This run uses the IHP SG13G2 PDK with a modified .lib file. The gates' delay, capacitance and power values were changed, so the results differ from those of the original IHP SG13G2. The other PDK files (.lef, .gds, wire RC) are unchanged.

[config.mk]
export PLATFORM = ihp-sg13g2
export DESIGN_NAME = ahb_mtx_out_arb
export DESIGN_NICKNAME = d
export VERILOG_FILES = /design/src/rtl/ahb_mtx_pkg.sv /design/src/rtl/ahb_mtx_rr_picker.sv /design/src/rtl/ahb_mtx_out_arb.sv
export SDC_FILE = /design/constraint.sdc
export NUM_CORES = 1
export LEC_CHECK = 0
export BUFFER_PORTS_ARGS = -buffer_cell sg13g2_buf_1
export CORE_AREA = 25 25 88 91
export DETAILED_ROUTE_END_ITERATION = 7
export DIE_AREA = 0 0 113 116
export GPL_ROUTABILITY_DRIVEN = 0
export HOLD_SLACK_MARGIN = 0.15
export LIB_FILES = /design/modified/sg13g2_stdcell_typ_1p20V_25C.lib
export PLACE_DENSITY_LB_ADDON = 0.1
export SETUP_SLACK_MARGIN = 0.02
export SYNTH_ARGS = -nofsm -noshare
export SYNTH_HDL_FRONTEND = slang
export SYNTH_HIERARCHICAL = 1
export SYNTH_SLANG_ARGS = --single-unit
[constraint.sdc]
create_clock -name HCLK -period 1.7 [get_ports HCLK]
set_input_delay 0.51 -clock HCLK [delete_from_list [all_inputs] [get_ports HCLK]]
set_output_delay 0.51 -clock HCLK [all_outputs]
set_load 0.02 [all_outputs]
[src/rtl/ahb_mtx_pkg.sv]
// rtl/ahb_mtx_pkg.sv - shared AHB encodings and burst-length helper for the bus-matrix arbiter
package ahb_mtx_pkg;

  // HTRANS encodings
  typedef enum logic [1:0] {
    HTRANS_IDLE   = 2'b00,
    HTRANS_BUSY   = 2'b01,
    HTRANS_NONSEQ = 2'b10,
    HTRANS_SEQ    = 2'b11
  } htrans_e;

  // HBURST encodings
  typedef enum logic [2:0] {
    HBURST_SINGLE = 3'b000,
    HBURST_INCR   = 3'b001,
    HBURST_WRAP4  = 3'b010,
    HBURST_INCR4  = 3'b011,
    HBURST_WRAP8  = 3'b100,
    HBURST_INCR8  = 3'b101,
    HBURST_WRAP16 = 3'b110,
    HBURST_INCR16 = 3'b111
  } hburst_e;

  // Remaining-beat counter width; 15 is the largest load value.
  localparam int CNT_W = 4;

  // Beats still to come after the NONSEQ of a burst; 0 for SINGLE and undefined-length INCR.
  function automatic logic [CNT_W-1:0] burst_count(input logic [2:0] burst);
    case (burst)
      HBURST_INCR4,  HBURST_WRAP4:  return CNT_W'(3);
      HBURST_INCR8,  HBURST_WRAP8:  return CNT_W'(7);
      HBURST_INCR16, HBURST_WRAP16: return CNT_W'(15);
      default:                      return '0;
    endcase
  endfunction

endpackage

[src/rtl/ahb_mtx_rr_picker.sv]
// rtl/ahb_mtx_rr_picker.sv - combinational round-robin select starting after the last winner
module ahb_mtx_rr_picker #(
  parameter int NUM_PORTS = 3,
  parameter int PORT_W    = 2
) (
  input  logic [NUM_PORTS-1:0] req_vec,
  input  logic [PORT_W-1:0]    last,
  output logic [PORT_W-1:0]    winner,
  output logic                 valid
);

  // First requester above last wins; otherwise wrap and take the first at or below last.
  always_comb begin
    winner = '0;
    valid  = 1'b0;
    for (int j = 0; j < NUM_PORTS; j++) begin
      if (!valid && req_vec[j] && (j > int'(last))) begin
        valid  = 1'b1;
        winner = PORT_W'(j);
      end
    end
    for (int j = 0; j < NUM_PORTS; j++) begin
      if (!valid && req_vec[j] && (j <= int'(last))) begin
        valid  = 1'b1;
        winner = PORT_W'(j);
      end
    end
  end

endmodule

[src/rtl/ahb_mtx_out_arb.sv]
// rtl/ahb_mtx_out_arb.sv - AHB matrix output-stage arbiter (AHB_MTX_ARB_FIXED_PRIO_EN selects fixed priority)
module ahb_mtx_out_arb
  import ahb_mtx_pkg::*;
#(
  parameter int NUM_PORTS = 3,
  parameter int PORT_W    = 2
) (
  input  logic                 HCLK,
  input  logic                 HRESETn,
  input  logic [NUM_PORTS-1:0] req_vec,
  input  logic                 HREADYM,
  input  logic [1:0]           trans_op,
  input  logic [2:0]           burst_op,
  input  logic                 mastlock_op,
  output logic [PORT_W-1:0]    addr_in_port,
  output logic                 no_port,
  output logic [PORT_W-1:0]    data_in_port,
  output logic [NUM_PORTS-1:0] active_vec
);

  logic [CNT_W-1:0]  beat_cnt;
  logic [CNT_W-1:0]  cnt_nxt;
  logic              hold_grant;
  logic [PORT_W-1:0] last_port;
  logic [PORT_W-1:0] pick_idx;
  logic              pick_valid;

  ahb_mtx_rr_picker #(
    .NUM_PORTS (NUM_PORTS),
    .PORT_W    (PORT_W)
  ) u_picker (
    .req_vec (req_vec),
    .last    (last_port),
    .winner  (pick_idx),
    .valid   (pick_valid)
  );

`ifdef AHB_MTX_ARB_FIXED_PRIO_EN
  // Searching from "after the top port" makes the picker lowest-index-wins.
  assign last_port = PORT_W'(NUM_PORTS - 1);
`else
  // Remember the last winner so the next search starts just after it.
  always_ff @(posedge HCLK or negedge HRESETn) begin
    if (!HRESETn) begin
      last_port <= PORT_W'(NUM_PORTS - 1);
    end else if (HREADYM && !hold_grant && pick_valid) begin
      last_port <= pick_idx;
    end
  end
`endif

  // Beat count after the transfer currently in its address phase is accepted.
  always_comb begin
    cnt_nxt = beat_cnt;
    if (!no_port) begin
      case (trans_op)
        HTRANS_NONSEQ: cnt_nxt = burst_count(burst_op);
        HTRANS_SEQ:    if (beat_cnt != '0) cnt_nxt = beat_cnt - CNT_W'(1);
        HTRANS_BUSY:   cnt_nxt = beat_cnt;
        default:       cnt_nxt = '0;
      endcase
    end
  end

  // The count is judged after this edge so the NONSEQ opening a fixed burst already holds,
  // and an IDLE or SINGLE NONSEQ that ends a burst early releases the grant at once.
  assign hold_grant = (cnt_nxt != '0) ||
                      (!no_port && (mastlock_op ||
                                    trans_op == HTRANS_BUSY ||
                                    trans_op == HTRANS_SEQ));

  // Grant, data-phase select and burst count advance only while the output is ready.
  always_ff @(posedge HCLK or negedge HRESETn) begin
    if (!HRESETn) begin
      addr_in_port <= '0;
      no_port      <= 1'b1;
      data_in_port <= '0;
      beat_cnt     <= '0;
    end else if (HREADYM) begin
      beat_cnt     <= cnt_nxt;
      data_in_port <= addr_in_port;
      if (!hold_grant) begin
        if (pick_valid) begin
          addr_in_port <= pick_idx;
          no_port      <= 1'b0;
        end else begin
          no_port      <= 1'b1;
        end
      end
    end
  end

  // One-hot owner of the address phase, empty while no port is granted.
  always_comb begin
    active_vec = '0;
    if (!no_port) begin
      for (int j = 0; j < NUM_PORTS; j++) begin
        if (addr_in_port == PORT_W'(j)) active_vec[j] = 1'b1;
      end
    end
  end

endmodule

[ihp-sg13g2_excerpts/config.mk]
# Excerpt of ihp-sg13g2/config.mk
# The design's config.mk overrides what is set with ?=.
export DONT_USE_CELLS += \
sg13g2_lgcp_1 \
sg13g2_sighold \
sg13g2_slgcp_1 \
sg13g2_dfrbp_2
export MIN_ROUTING_LAYER    ?= Metal2
export MAX_ROUTING_LAYER    ?= Metal5
[ihp-sg13g2_excerpts/tech.lef]
# Excerpt of ihp-sg13g2/lef/sg13g2_tech.lef
LAYER Metal2
  TYPE ROUTING ;
  DIRECTION VERTICAL ;
  PITCH 0.48 ;
  WIDTH 0.20 ;
END Metal2
LAYER Metal3
  TYPE ROUTING ;
  DIRECTION HORIZONTAL ;
  PITCH 0.42 ;
  WIDTH 0.20 ;
END Metal3
LAYER Metal4
  TYPE ROUTING ;
  DIRECTION VERTICAL ;
  PITCH 0.48 ;
  WIDTH 0.20 ;
END Metal4
LAYER Metal5
  TYPE ROUTING ;
  DIRECTION HORIZONTAL ;
  PITCH 0.42 ;
  WIDTH 0.20 ;
END Metal5
# Excerpt of ihp-sg13g2/lef/sg13g2_stdcell.lef
SITE CoreSite
  CLASS CORE ;
  SIZE 0.48 BY 3.78 ;
END CoreSite
[ihp-sg13g2_excerpts/setRC.tcl]
# Excerpt of ihp-sg13g2/setRC.tcl
# kohm/um and pF/um, for estimates until the routed wires are extracted.
set_layer_rc -layer Metal2 -resistance 2.53519E-03 -capacitance 1.69121E-04
set_layer_rc -layer Metal3 -resistance 1.54329E-03 -capacitance 1.82832E-04
set_layer_rc -layer Metal4 -resistance 6.31424E-04 -capacitance 1.66454E-04
set_layer_rc -layer Metal5 -resistance 6.84051E-04 -capacitance 8.57431E-05
set_wire_rc -signal -resistance 2.07259E-03 -capacitance 1.73072E-04
set_wire_rc -clock -resistance 2.48603E-03 -capacitance 1.44812E-04
[ihp-sg13g2_excerpts/modified/cells.lib]
/* modified .lib: these are not the original PDK's values */
/* An excerpt, not the whole library; the values are the modified ones that the flow read. It holds,
   for a selection of cell families, the type with the most instances after synthesis (run 1). It
   also covers part of the worst setup path after synthesis (run 1). Delay tables are given for some
   arcs of that path, cut to the rows and columns near its slews and loads. Of an arc's conditions,
   only those that set its delay on the path are kept. Further tables are examples, with their first
   few index points only. Other cells, attributes and tables are omitted. */
/* /design/modified/sg13g2_stdcell_typ_1p20V_25C.lib (modified) */
library (sg13g2_stdcell_typ_1p20V_25C) {
  delay_model : table_lookup;
  capacitive_load_unit (1,pf);
  leakage_power_unit : "1pW";
  time_unit : "1ns";
  voltage_unit : "1V";
  nom_voltage : 1.2;
  power_lut_template (POWER_7x7ds1) {
    variable_1 : input_transition_time;
    variable_2 : total_output_net_capacitance;
  }
  lu_table_template (TIMING_DELAY_7x7ds1) {
    variable_1 : input_net_transition;
    variable_2 : total_output_net_capacitance;
  }
  power_lut_template (passive_POWER_7x1ds1) {
    variable_1 : input_transition_time;
  }
  cell (sg13g2_a21oi_1) {
    area : 9.072;
    cell_leakage_power : 137.372;
    pin (Y) {
      direction : "output";
      function : "!((A1*A2)+B1)";
      max_capacitance : 0.3;
    }
    pin (A1) {
      direction : "input";
      capacitance : 0.00434004;
    }
    pin (A2) {
      direction : "input";
      capacitance : 0.00439127;
    }
    pin (B1) {
      direction : "input";
      capacitance : 0.00414474;
    }
  }
  cell (sg13g2_a221oi_1) {
    area : 14.5152;
    pin (Y) {
      direction : "output";
      function : "!((A1*A2)+(B1*B2)+C1)";
      max_capacitance : 0.3;
      timing () {
        related_pin : "B2";
        timing_sense : negative_unate;
        timing_type : combinational;
        when : "(A1 * !A2 * B1 * !C1)";
        cell_fall (TIMING_DELAY_7x7ds1) {
          index_1 ("0.0186, 0.0966, 0.174");
          index_2 ("0.001, 0.0234");
          values ( \
            "0.0354196, 0.102635", \
            "0.0568048, 0.129305", \
            "0.0713017, 0.152455" \
          );
        }
      }
    }
    pin (A1) {
      direction : "input";
      capacitance : 0.00427183;
    }
    pin (A2) {
      direction : "input";
      capacitance : 0.00432356;
    }
    pin (B1) {
      direction : "input";
      capacitance : 0.00421132;
    }
    pin (B2) {
      direction : "input";
      capacitance : 0.00434965;
    }
    pin (C1) {
      direction : "input";
      capacitance : 0.0041125;
    }
  }
  cell (sg13g2_and2_1) {
    area : 9.072;
    cell_leakage_power : 133.482;
    pin (X) {
      direction : "output";
      function : "(A*B)";
      max_capacitance : 0.3;
    }
    pin (A) {
      direction : "input";
      capacitance : 0.00287309;
    }
    pin (B) {
      direction : "input";
      capacitance : 0.00286582;
    }
  }
  cell (sg13g2_and2_2) {
    area : 10.8864;
    pin (X) {
      direction : "output";
      function : "(A*B)";
      max_capacitance : 0.6;
      timing () {
        related_pin : "B";
        timing_sense : positive_unate;
        timing_type : combinational;
        cell_rise (TIMING_DELAY_7x7ds1) {
          index_1 ("0.0186, 0.0966, 0.174");
          index_2 ("0.001, 0.0468, 0.078");
          values ( \
            "0.107977, 0.205272, 0.260307", \
            "0.149982, 0.24816, 0.303262", \
            "0.18076, 0.281131, 0.336296" \
          );
        }
      }
    }
    pin (A) {
      direction : "input";
      capacitance : 0.00286866;
    }
    pin (B) {
      direction : "input";
      capacitance : 0.00288514;
    }
  }
  cell (sg13g2_buf_4) {
    area : 14.5152;
    cell_leakage_power : 293.498;
    pin (X) {
      direction : "output";
      function : "A";
      max_capacitance : 1.2;
      timing () {
        related_pin : "A";
        timing_sense : positive_unate;
        timing_type : combinational;
        cell_rise (TIMING_DELAY_7x7ds1) {
          index_1 ("0.0186, 0.0966");
          index_2 ("0.001, 0.0936");
          values ( \
            "0.0659023, 0.136219", \
            "0.104683, 0.176099" \
          );
        }
      }
    }
    pin (A) {
      direction : "input";
      capacitance : 0.00573833;
    }
  }
  cell (sg13g2_dfrbpq_1) {
    area : 48.9888;
    cell_leakage_power : 602.409;
    pin (Q) {
      direction : "output";
      function : "IQ";
      max_capacitance : 0.3;
      timing () {
        related_pin : "CLK";
        timing_sense : non_unate;
        timing_type : rising_edge;
        cell_rise (TIMING_DELAY_7x7ds1) {
          index_1 ("0.0186, 0.0966");
          index_2 ("0.001, 0.0234, 0.039");
          values ( \
            "0.173506, 0.245927, 0.294008", \
            "0.21521, 0.288269, 0.336479" \
          );
        }
      }
    }
    pin (CLK) {
      direction : "input";
      capacitance : 0.00329592;
      internal_power () {
        rise_power (passive_POWER_7x1ds1) {
          index_1 ("0.0186, 0.0966");
          values ( \
            "0.0123724, 0.0119398" \
          );
        }
      }
    }
    pin (D) {
      direction : "input";
      capacitance : 0.00168935;
    }
    pin (RESET_B) {
      direction : "input";
      capacitance : 0.00605313;
    }
    ff (IQ,IQN) {
      clear : "RESET_B'";
      clocked_on : "CLK";
      next_state : "D";
    }
  }
  cell (sg13g2_inv_1) {
    area : 5.4432;
    cell_leakage_power : 52.2927;
    pin (Y) {
      direction : "output";
      function : "!(A)";
      max_capacitance : 0.3;
      timing () {
        related_pin : "A";
        timing_sense : negative_unate;
        timing_type : combinational;
        cell_rise (TIMING_DELAY_7x7ds1) {
          index_1 ("0.0186, 0.0966, 0.174");
          index_2 ("0.001, 0.0234, 0.039");
          values ( \
            "0.0168631, 0.0696155, 0.105072", \
            "0.0326634, 0.104451, 0.14132", \
            "0.0405566, 0.132045, 0.173214" \
          );
        }
      }
    }
    pin (A) {
      direction : "input";
      capacitance : 0.00435852;
    }
  }
  cell (sg13g2_mux2_1) {
    area : 18.144;
    cell_leakage_power : 302.997;
    pin (X) {
      direction : "output";
      function : "(!S*A0)+(S*A1)";
      max_capacitance : 0.3;
      timing () {
        related_pin : "S";
        timing_sense : negative_unate;
        timing_type : combinational;
        when : "(A0 * !A1)";
        cell_fall (TIMING_DELAY_7x7ds1) {
          index_1 ("0.0966, 0.174, 0.3294");
          index_2 ("0.001, 0.0234");
          values ( \
            "0.153073, 0.211817", \
            "0.172007, 0.230646", \
            "0.199166, 0.257889" \
          );
        }
      }
      internal_power () {
        related_pin : "S";
        rise_power (POWER_7x7ds1) {
          index_1 ("0.0186, 0.0966");
          index_2 ("0.001, 0.0234");
          values ( \
            "0.00726142, 0.0075659", \
            "0.00718834, 0.00747738" \
          );
        }
      }
    }
    pin (A0) {
      direction : "input";
      capacitance : 0.00408741;
    }
    pin (A1) {
      direction : "input";
      capacitance : 0.00424038;
    }
    pin (S) {
      direction : "input";
      capacitance : 0.00742396;
    }
  }
  cell (sg13g2_nand2_1) {
    area : 7.2576;
    cell_leakage_power : 96.6823;
    pin (Y) {
      direction : "output";
      function : "!(A*B)";
      max_capacitance : 0.3;
    }
    pin (A) {
      direction : "input";
      capacitance : 0.00291479;
    }
    pin (B) {
      direction : "input";
      capacitance : 0.0030079;
    }
  }
  cell (sg13g2_nand3b_1) {
    area : 12.7008;
    pin (Y) {
      direction : "output";
      function : "!(!A_N*B*C)";
      max_capacitance : 0.3;
      timing () {
        related_pin : "A_N";
        timing_sense : positive_unate;
        timing_type : combinational;
        cell_fall (TIMING_DELAY_7x7ds1) {
          index_1 ("0.0186, 0.0966");
          index_2 ("0.001, 0.0234, 0.039");
          values ( \
            "0.0929007, 0.26115, 0.375001", \
            "0.131405, 0.299677, 0.413855" \
          );
        }
      }
    }
    pin (A_N) {
      direction : "input";
      capacitance : 0.00224479;
    }
    pin (B) {
      direction : "input";
      capacitance : 0.00300282;
    }
    pin (C) {
      direction : "input";
      capacitance : 0.00301974;
    }
  }
  cell (sg13g2_nor3_1) {
    area : 9.072;
    cell_leakage_power : 133.118;
    pin (Y) {
      direction : "output";
      function : "!(A+B+C)";
      max_capacitance : 0.3;
    }
    pin (A) {
      direction : "input";
      capacitance : 0.00454658;
    }
    pin (B) {
      direction : "input";
      capacitance : 0.00456361;
    }
    pin (C) {
      direction : "input";
      capacitance : 0.00437713;
    }
  }
  cell (sg13g2_nor4_2) {
    area : 21.7728;
    pin (Y) {
      direction : "output";
      function : "!(A+B+C+D)";
      max_capacitance : 0.6;
      timing () {
        related_pin : "B";
        timing_sense : negative_unate;
        timing_type : combinational;
        cell_rise (TIMING_DELAY_7x7ds1) {
          index_1 ("0.174, 0.3294");
          index_2 ("0.001, 0.0468");
          values ( \
            "0.152733, 0.442016", \
            "0.176166, 0.483489" \
          );
        }
      }
    }
    pin (A) {
      direction : "input";
      capacitance : 0.00869591;
    }
    pin (B) {
      direction : "input";
      capacitance : 0.00863291;
    }
    pin (C) {
      direction : "input";
      capacitance : 0.00856481;
    }
    pin (D) {
      direction : "input";
      capacitance : 0.00835629;
    }
  }
  cell (sg13g2_o21ai_1) {
    area : 9.072;
    cell_leakage_power : 117.775;
    pin (Y) {
      direction : "output";
      function : "!((A1+A2)*B1)";
      max_capacitance : 0.3;
      timing () {
        related_pin : "A1";
        timing_sense : negative_unate;
        timing_type : combinational;
        cell_rise (TIMING_DELAY_7x7ds1) {
          index_1 ("0.0186, 0.0966, 0.174");
          index_2 ("0.001, 0.0234");
          values ( \
            "0.0888992, 0.297424", \
            "0.126813, 0.340523", \
            "0.151466, 0.377407" \
          );
        }
      }
      internal_power () {
        related_pin : "B1";
        rise_power (POWER_7x7ds1) {
          index_1 ("0.0186, 0.0966, 0.174");
          index_2 ("0.001, 0.0234, 0.039");
          values ( \
            "0.00117378, 0.00152972, 0.00152444", \
            "0.00106748, 0.00136613, 0.00139314", \
            "0.00117025, 0.00126587, 0.00136038" \
          );
        }
      }
    }
    pin (A1) {
      direction : "input";
      capacitance : 0.00468645;
    }
    pin (A2) {
      direction : "input";
      capacitance : 0.00464343;
    }
    pin (B1) {
      direction : "input";
      capacitance : 0.00446139;
    }
  }
  cell (sg13g2_or3_2) {
    area : 14.5152;
    cell_leakage_power : 223.204;
    pin (X) {
      direction : "output";
      function : "(A+B+C)";
      max_capacitance : 0.6;
      timing () {
        related_pin : "A";
        timing_sense : positive_unate;
        timing_type : combinational;
        cell_rise (TIMING_DELAY_7x7ds1) {
          index_1 ("0.0186, 0.0966, 0.174");
          index_2 ("0.001, 0.0468, 0.078");
          values ( \
            "0.0543622, 0.108132, 0.140199", \
            "0.0863189, 0.140605, 0.172579", \
            "0.109215, 0.164981, 0.196862" \
          );
        }
      }
    }
    pin (A) {
      direction : "input";
      capacitance : 0.0035424;
    }
    pin (B) {
      direction : "input";
      capacitance : 0.00345451;
    }
    pin (C) {
      direction : "input";
      capacitance : 0.00328349;
    }
  }
}
Results with the modified .lib:
# The excerpt's cells in the synthesized netlist (run 1)
# cell_type count total_area_um2
set synth_cell_usage {}
lappend synth_cell_usage {dfrbpq_1 10 489.9}
lappend synth_cell_usage {inv_1 10 54.4}
lappend synth_cell_usage {o21ai_1 9 81.6}
lappend synth_cell_usage {nand2_1 8 58.1}
lappend synth_cell_usage {a21oi_1 6 54.4}
lappend synth_cell_usage {mux2_1 5 90.7}
lappend synth_cell_usage {nor3_1 4 36.3}
lappend synth_cell_usage {a221oi_1 2 29.0}
lappend synth_cell_usage {or3_2 2 29.0}
lappend synth_cell_usage {and2_1 2 18.1}
lappend synth_cell_usage {nor4_2 1 21.8}
lappend synth_cell_usage {buf_4 1 14.5}
lappend synth_cell_usage {nand3b_1 1 12.7}
lappend synth_cell_usage {and2_2 1 10.9}
lappend synth_cell_usage {{other types (9)} 16 166.9}
lappend synth_cell_usage {total 78 1168.5}

# Slew, load and delay along the worst setup path after synthesis (run 1)
# Ideal clock, no wire load.
dict set report synth_path_start {
  path_kind {in2reg}
  port_arrival_ns 0.5100
}
# cell_type pins edge_in_out input_transition_ns fanout load_cap_pF arc_delay_ns
set synth_arcs {}
lappend synth_arcs {and2_2 {B -> X} {rise -> rise} 0.0000 5 0.0179 0.1339}
lappend synth_arcs {a221oi_1 {B2 -> Y} {rise -> fall} 0.0687 1 0.0022 0.0530}
lappend synth_arcs {nand3b_1 {A_N -> Y} {fall -> fall} 0.0475 3 0.0151 0.2129}
lappend synth_arcs {nor4_2 {B -> Y} {fall -> rise} 0.1826 4 0.0264 0.3148}
lappend synth_arcs {mux2_1 {S -> X} {rise -> fall} 0.2917 1 0.0017 0.1944}
dict set report synth_path_end {
  arrival_ns 1.4190
  required_ns 1.5649
  path_slack_ns 0.1460
}

Results with the modified .lib:
==> flow_summary.yaml, run 1 <==
status:
  status: "complete, no violations"
routing:
  drt_iter0_drc: 51
  drt_wl_total_mm: 2.324
  wl_per_cell_um: 22.13
  antenna_left: 0
  wl_metal4_um: 2
  metal3_length_um: 961
  vias: 580
  drc_errors: 0
  wl_metal2_mm: 1.360
  avgViaCountPerCell: 5.524
  drtPass1Iterations: 4
grt:
  antenna_found_initial: 0
  grt_pass1_wl_mm: 3.996
  grt_start_max_net_pins: 9
  grt_pass1_vias: 617
  grt_use_total_pct: 2.795
  overflow: 0
yosys:
  synthSimpleGateAreaFrac_pct: 26.40
  synth_xor_area_share_pct: 0
  synth_cell_types: 23
  yosysWarnings: 4
  ys_seq_area_share_pct: 41.93
  synthMuxAreaShare_pct: 7.764
  synth_nets: 90
  synthCells: 78
  synth-compound-area-share_pct: 17.39
  ys_ff_latch: 10
  synth_comb_area_leader: "simple AND/OR/NAND/NOR gates"
  syn_area_per_cell_sq_um: 14.98
  syn-cell-area_sq_um: 1168
timing:
  finalSetupViolCount: 0
  drv_fanout: 0
  worstMarginPinSlew_ps: 199.8
  min_period_ps: 1461
  fmax_mhz: 684.5
  rsz0062_at_grt: "false"
  final-hold-violation-count: 0
  finClkSkew_ps: 1.659
  fin_crit_sh_pct: 85.93
  tns_ps: 0
  slew_headroom_pct: 92.03
  holdWs_ps: 345.1
  slew_viol_final: 0
power_and_ir_drop:
  peakVddDrop_v: 0.002980
  power_w: 0.001057
  leakage_nw: 242.1
  power_density_nw_per_um2: 774.9
die:
  core_sq_um: 4010
  die_h_um: 116
  start_util_pct: 29.14
  chipWidth_um: 113
  dieArea_sq_um: 13110
  well_tap_count: 0
  rows: 17
  io_pins: 20
final_layout:
  mostFrequentLayoutCells: "25 x buf_1, 10 x inv_1, 10 x dfrbpq_1"
  stdcell_count: 105
  multiInputGateArea_sq_um: 602.4
  areaGrowthSynthToFinish_pct: 16.77
  layout-drive-gt1-share_pct: 8.571
  fillers: 282
  fin_util_pct: 34.03
  regArea_sq_um: 489.9
  fin_nets: 119
  layout_commonest_cell: "buf_1"
  antenna_cells: 0
setup_path:
  path_class: "in -> reg"
  crit_arrival_ps: 1500
  startpoint_type: "input port"
  crit_path_cell_trace: "buf_1 > and2_2 > a221oi_1 > nand3b_1 > nor4_2 > buf_2 > mux2_1"
  cp.required_ps: 1740
  critical-path-max-stage-delay_ps: 240
  path_max_fanout: 5
  crit_path_top_delay_cell: "nand3b_1"
  end_kind: "register"
clocking:
  clkSinkCount: 10
  cts_made_buffers: 3
  cts_tree: "done"
  cts_hold_buf: 0
  clockBufferDepth: 2
  cts_setup_buffers: 0
  cts.repair.resized: 0
  htreeDepth: 1
  root_buffer: "buf_2"
  clkSlewWorstSetupHoldPaths_ps: 60
  clk_latency_ps: 160
placed_design:
  io_buffers: 18
  dp.cells: 102
  dp_hpwl_mm: 1.948
worst_hold_path:
  hp-class: "reg -> reg"
flow_run:
  max_cap_viol_count: 0
[final cells by class]
class                      instances  area share, %
clock buffer                       3          1.995
timing repair buffer              26          13.96
multi-input combinational         56          44.15
inverter                          10          3.989
sequential                        10          35.90
[critical path: cells and delay by family]
family / cells / cell delay [ps]
mux: 1 / 150
compound gates: 1 / 60
simple gates: 3 / 590
buf+inv: 2 / 200
[metal layers]
metal / global-route usage (%) / part of all wire, % / up-vias
Metal5: 0 / 0 / -
Metal4: 0 / 0.086 / 0
Metal2: 7.032 / 59 / 247
Metal3: 4.395 / 41 / 2
Metal1: - / - / 331
[cell usage after synthesis]
master / count / area, sq um
and2_2: 1 / 10.89
and2_1: 2 / 18.14
a221oi_1: 2 / 29.03
nor2b_1: 3 / 27.22
or2_1: 1 / 9.072
nand3b_1: 1 / 12.70
nor3_2: 1 / 16.33
mux2_1: 5 / 90.72
buf_4: 1 / 14.52
or3_2: 2 / 29.03
and3_1: 1 / 12.70
a21o_1: 3 / 38.10
or3_1: 1 / 12.70
inv_1: 10 / 54.43
nand2_1: 8 / 58.06
nor2_1: 3 / 21.77
a21oi_1: 6 / 54.43
buf_1: 1 / 7.258
nor3_1: 4 / 36.29
nand4_1: 2 / 21.77
o21ai_1: 9 / 81.65
nor4_2: 1 / 21.77
dfrbpq_1: 10 / 489.9
[through the flow]
step           setup WS (ps)  instance area [sq um]
2_1_floorplan          146.0                   1168
3_3_place_gp           52.24                   1337
3_5_place_dp           59.09                   1337
4_1_cts                235.8                   1364
5_1_grt                109.8                   1364
6_report               239.1                   1364
[flip-flops by register name, summed over array words and instances, names as in the netlist]
signal and cells:
data_in_port 2, beat_cnt 4, addr_in_port 1, no_port 1, last_port 2
[where the power goes]
group	switching [W]	internal, W
registers	0.0000781	0.000513
clock network	0.0000551	0.0000272
logic	0.000255	0.000129
total	0.000388	0.000669
[path summary, 6_finish.rpt]
path | start | end | slack [ps] | depth (start not counted)
max | trans_op[1] | last_port[0]$_DFFE_PN0P_ | 240 | 7
min | data_in_port[1]$_DFFE_PN0P_ | data_in_port[1]$_DFFE_PN0P_ | 350 | 1
max reg2reg | no_port$_DFFE_PN1P_ | beat_cnt[0]$_DFFE_PN0P_ | 360 | 6
min reg2reg | data_in_port[1]$_DFFE_PN0P_ | data_in_port[1]$_DFFE_PN0P_ | 350 | 1
max in group asynchronous | HRESETn | beat_cnt[3]$_DFFE_PN0P_ | 810 | 2
min in group asynchronous | HRESETn | data_in_port[1]$_DFFE_PN0P_ | 680 | 1
[kinds of logic after synthesis]
logic type | Yosys count
AND/OR/NAND/NOR | 31
AO/OA/AOI/OAI | 20
multiplexers | 5
flip-flops | 10
buffers and inverters | 12
(Power assumes the default switching activity.)
==> run 2: changes to the inputs <==
--- a/config.mk
+++ b/config.mk
@@ -7,6 +7,7 @@
 export LEC_CHECK = 0
 export BUFFER_PORTS_ARGS = -buffer_cell sg13g2_buf_1
 export CORE_AREA = 25 25 88 91
+export CTS_BUF_LIST = sg13g2_buf_4 sg13g2_buf_8 sg13g2_buf_16
 export DETAILED_ROUTE_END_ITERATION = 7
 export DIE_AREA = 0 0 113 116
 export GPL_ROUTABILITY_DRIVEN = 0
==> constraint.sdc (replaced) <==
create_clock -name HCLK -period 1.5 [get_ports HCLK]
set_input_delay 0.45 -clock HCLK [delete_from_list [all_inputs] [get_ports HCLK]]
set_output_delay 0.45 -clock HCLK [all_outputs]
set_load 0.02 [all_outputs]
Results with the modified .lib:
==> flow_summary.yaml, run 2 (synthesized netlist as in run 1, its figures left out) <==
status:
  status: "complete, no violations"
setup_path:
  rrSetupSlack_ps: 170
  path_buf_inv: 2
  crit_arrival_ps: 1430
  crit_path_cell_trace: "buf_1 > and2_2 > a221oi_1 > nand3b_1 > nor4_2 > buf_2 > mux2_1"
  timing.rr.start: "beat_cnt[0]$_DFFE_PN0P_"
  crit_path_top_delay_cell: "nand3b_1"
  r2r_cells: 6
  cp.required_ps: 1530
  end_kind: "register"
  critPathLaunch: "trans_op[1]"
  crit_family: "simple AND/OR/NAND/NOR gates"
  crit_cells: 7
  critical-path-max-stage-delay_ps: 240
  endpoint: "last_port[0]$_DFFE_PN0P_"
  startpoint_type: "input port"
  path_class: "in -> reg"
  path_max_fanout: 4
  r2r_end: "last_port[0]$_DFFE_PN0P_"
timing:
  slew_headroom_pct: 90.72
  min_period_ps: 1399
  drv_fanout: 0
  worstMarginPinSlew_ps: 232.8
  tns_ps: 0
  rsz0062_at_grt: "false"
  finClkSkew_ps: 0.2737
  fmax_mhz: 714.6
  slew_viol_final: 0
  fin_crit_sh_pct: 93.29
  final-hold-violation-count: 0
  finalSetupViolCount: 0
  timing.final.ws_setup_ps: 100.6
die:
  well_tap_count: 0
  chipWidth_um: 113
  rows: 17
  core_sq_um: 4010
  io_pins: 20
  start_util_pct: 29.14
  dieArea_sq_um: 13110
  die_h_um: 116
final_layout:
  fin_nets: 122
  stdcell_count: 108
  layout-drive-gt1-share_pct: 11.11
  mostFrequentLayoutCells: "25 x buf_1, 10 x inv_1, 10 x dfrbpq_1"
  areaGrowthSynthToFinish_pct: 20.50
  top_regs: "beat_cnt (4), data_in_port (2), last_port (2)"
  largest_reg_flops: 4
  layout_commonest_cell: "buf_1"
  antenna_cells: 0
  final_area_sq_um: 1408
  regMostFlops: "beat_cnt"
routing:
  drtPass1Iterations: 4
  antenna_left: 0
  vias: 581
  drt_iter0_drc: 30
  wl_metal2_mm: 1.350
  metal3_length_mm: 1.005
  wl_per_cell_um: 21.81
  drc_errors: 0
  wl_metal4_um: 0
  topRoutingLayerUsed: "Metal3"
  drt_wl_total_mm: 2.355
  avgViaCountPerCell: 5.380
clocking:
  htreeDepth: 1
  clk_latency_ps: 160
  clkSinkCount: 10
  clockBufferDepth: 2
  clkSlewWorstSetupHoldPaths_ps: 40
  cts_made_buffers: 3
  cts_setup_buffers: 0
  root_buffer: "buf_4"
  cts_tree: "done"
placed_design:
  place_area_sq_um: 1361
  dp.cells: 105
  dp_hpwl_mm: 1.984
  dp_slack_ps: -72.59
  io_buffers: 18
worst_hold_path:
  hp-class: "reg -> reg"
  min_from: "data_in_port[1]$_DFFE_PN0P_"
power_and_ir_drop:
  power_density_nw_per_um2: 881.2
  leakage_nw: 234.8
  peakVddDrop_v: 0.002603
grt:
  overflow: 0
  antenna_found_initial: 0
  grt_pass1_vias: 632
  grt_pass1_wl_mm: 3.916
  grt_use_total_pct: 2.755
  grt_start_max_net_pins: 9
flow_run:
  max_cap_viol_count: 0
run 2: changes by cell type in the layout (fill, tap and decap cells not counted), sizes merged:
cell  before  now
buf       29   32
run 2: final cells by class:
type	count	area [sq um]
Inverter	10	54.43
Sequential cell	10	489.9
Clock buffer	3	43.55
Multi-Input combinational cell	56	602.4
Timing Repair Buffer	29	217.7
Fill cell	287	2602
run 2: per-layer routing:
metal	up-vias	GRT usage [%]
Metal5	-	0
Metal4	0	0
Metal3	0	4.563
Metal2	243	6.646
Metal1	338	-
run 2: per-stage QoR:
stage	power [W]	utilization [%]	hold WS (ps)
floorplan	0.0009889	-	321.1
detailed placement	0.001128	33.94	332.0
finish	0.001241	35.11	339.0
CTS	0.001255	35.02	344.3
global placement	0.001130	33.94	328.6
global route	0.001336	35.11	355.0
run 2: power breakdown:
group | total (W) | switching, W | internal, W
logic | 0.000449 | 0.000295 | 0.000154
registers | 0.000671 | 0.0000868 | 0.000584
clock network | 0.000121 | 0.0000644 | 0.0000566
total | 0.00124 | 0.000446 | 0.000795
run 2: how the worst min path moves through the flow:
stage	endpoint	slack [ps]	cells after the start
floorplan	last_port[1]$_DFFE_PN1P_	320	1
global placement	data_in_port[1]$_DFFE_PN0P_	330	1
detailed placement	data_in_port[1]$_DFFE_PN0P_	330	1
CTS	data_in_port[1]$_DFFE_PN0P_	340	1
global route	data_in_port[0]$_DFFE_PN0P_	350	1
finish	data_in_port[1]$_DFFE_PN0P_	340	1
run 2: what timing repair did:
action / CTS / global route
hold buffers: 0 / 0
gates resized for setup: 0 / 2
setup endpoints to repair: 0 / 2
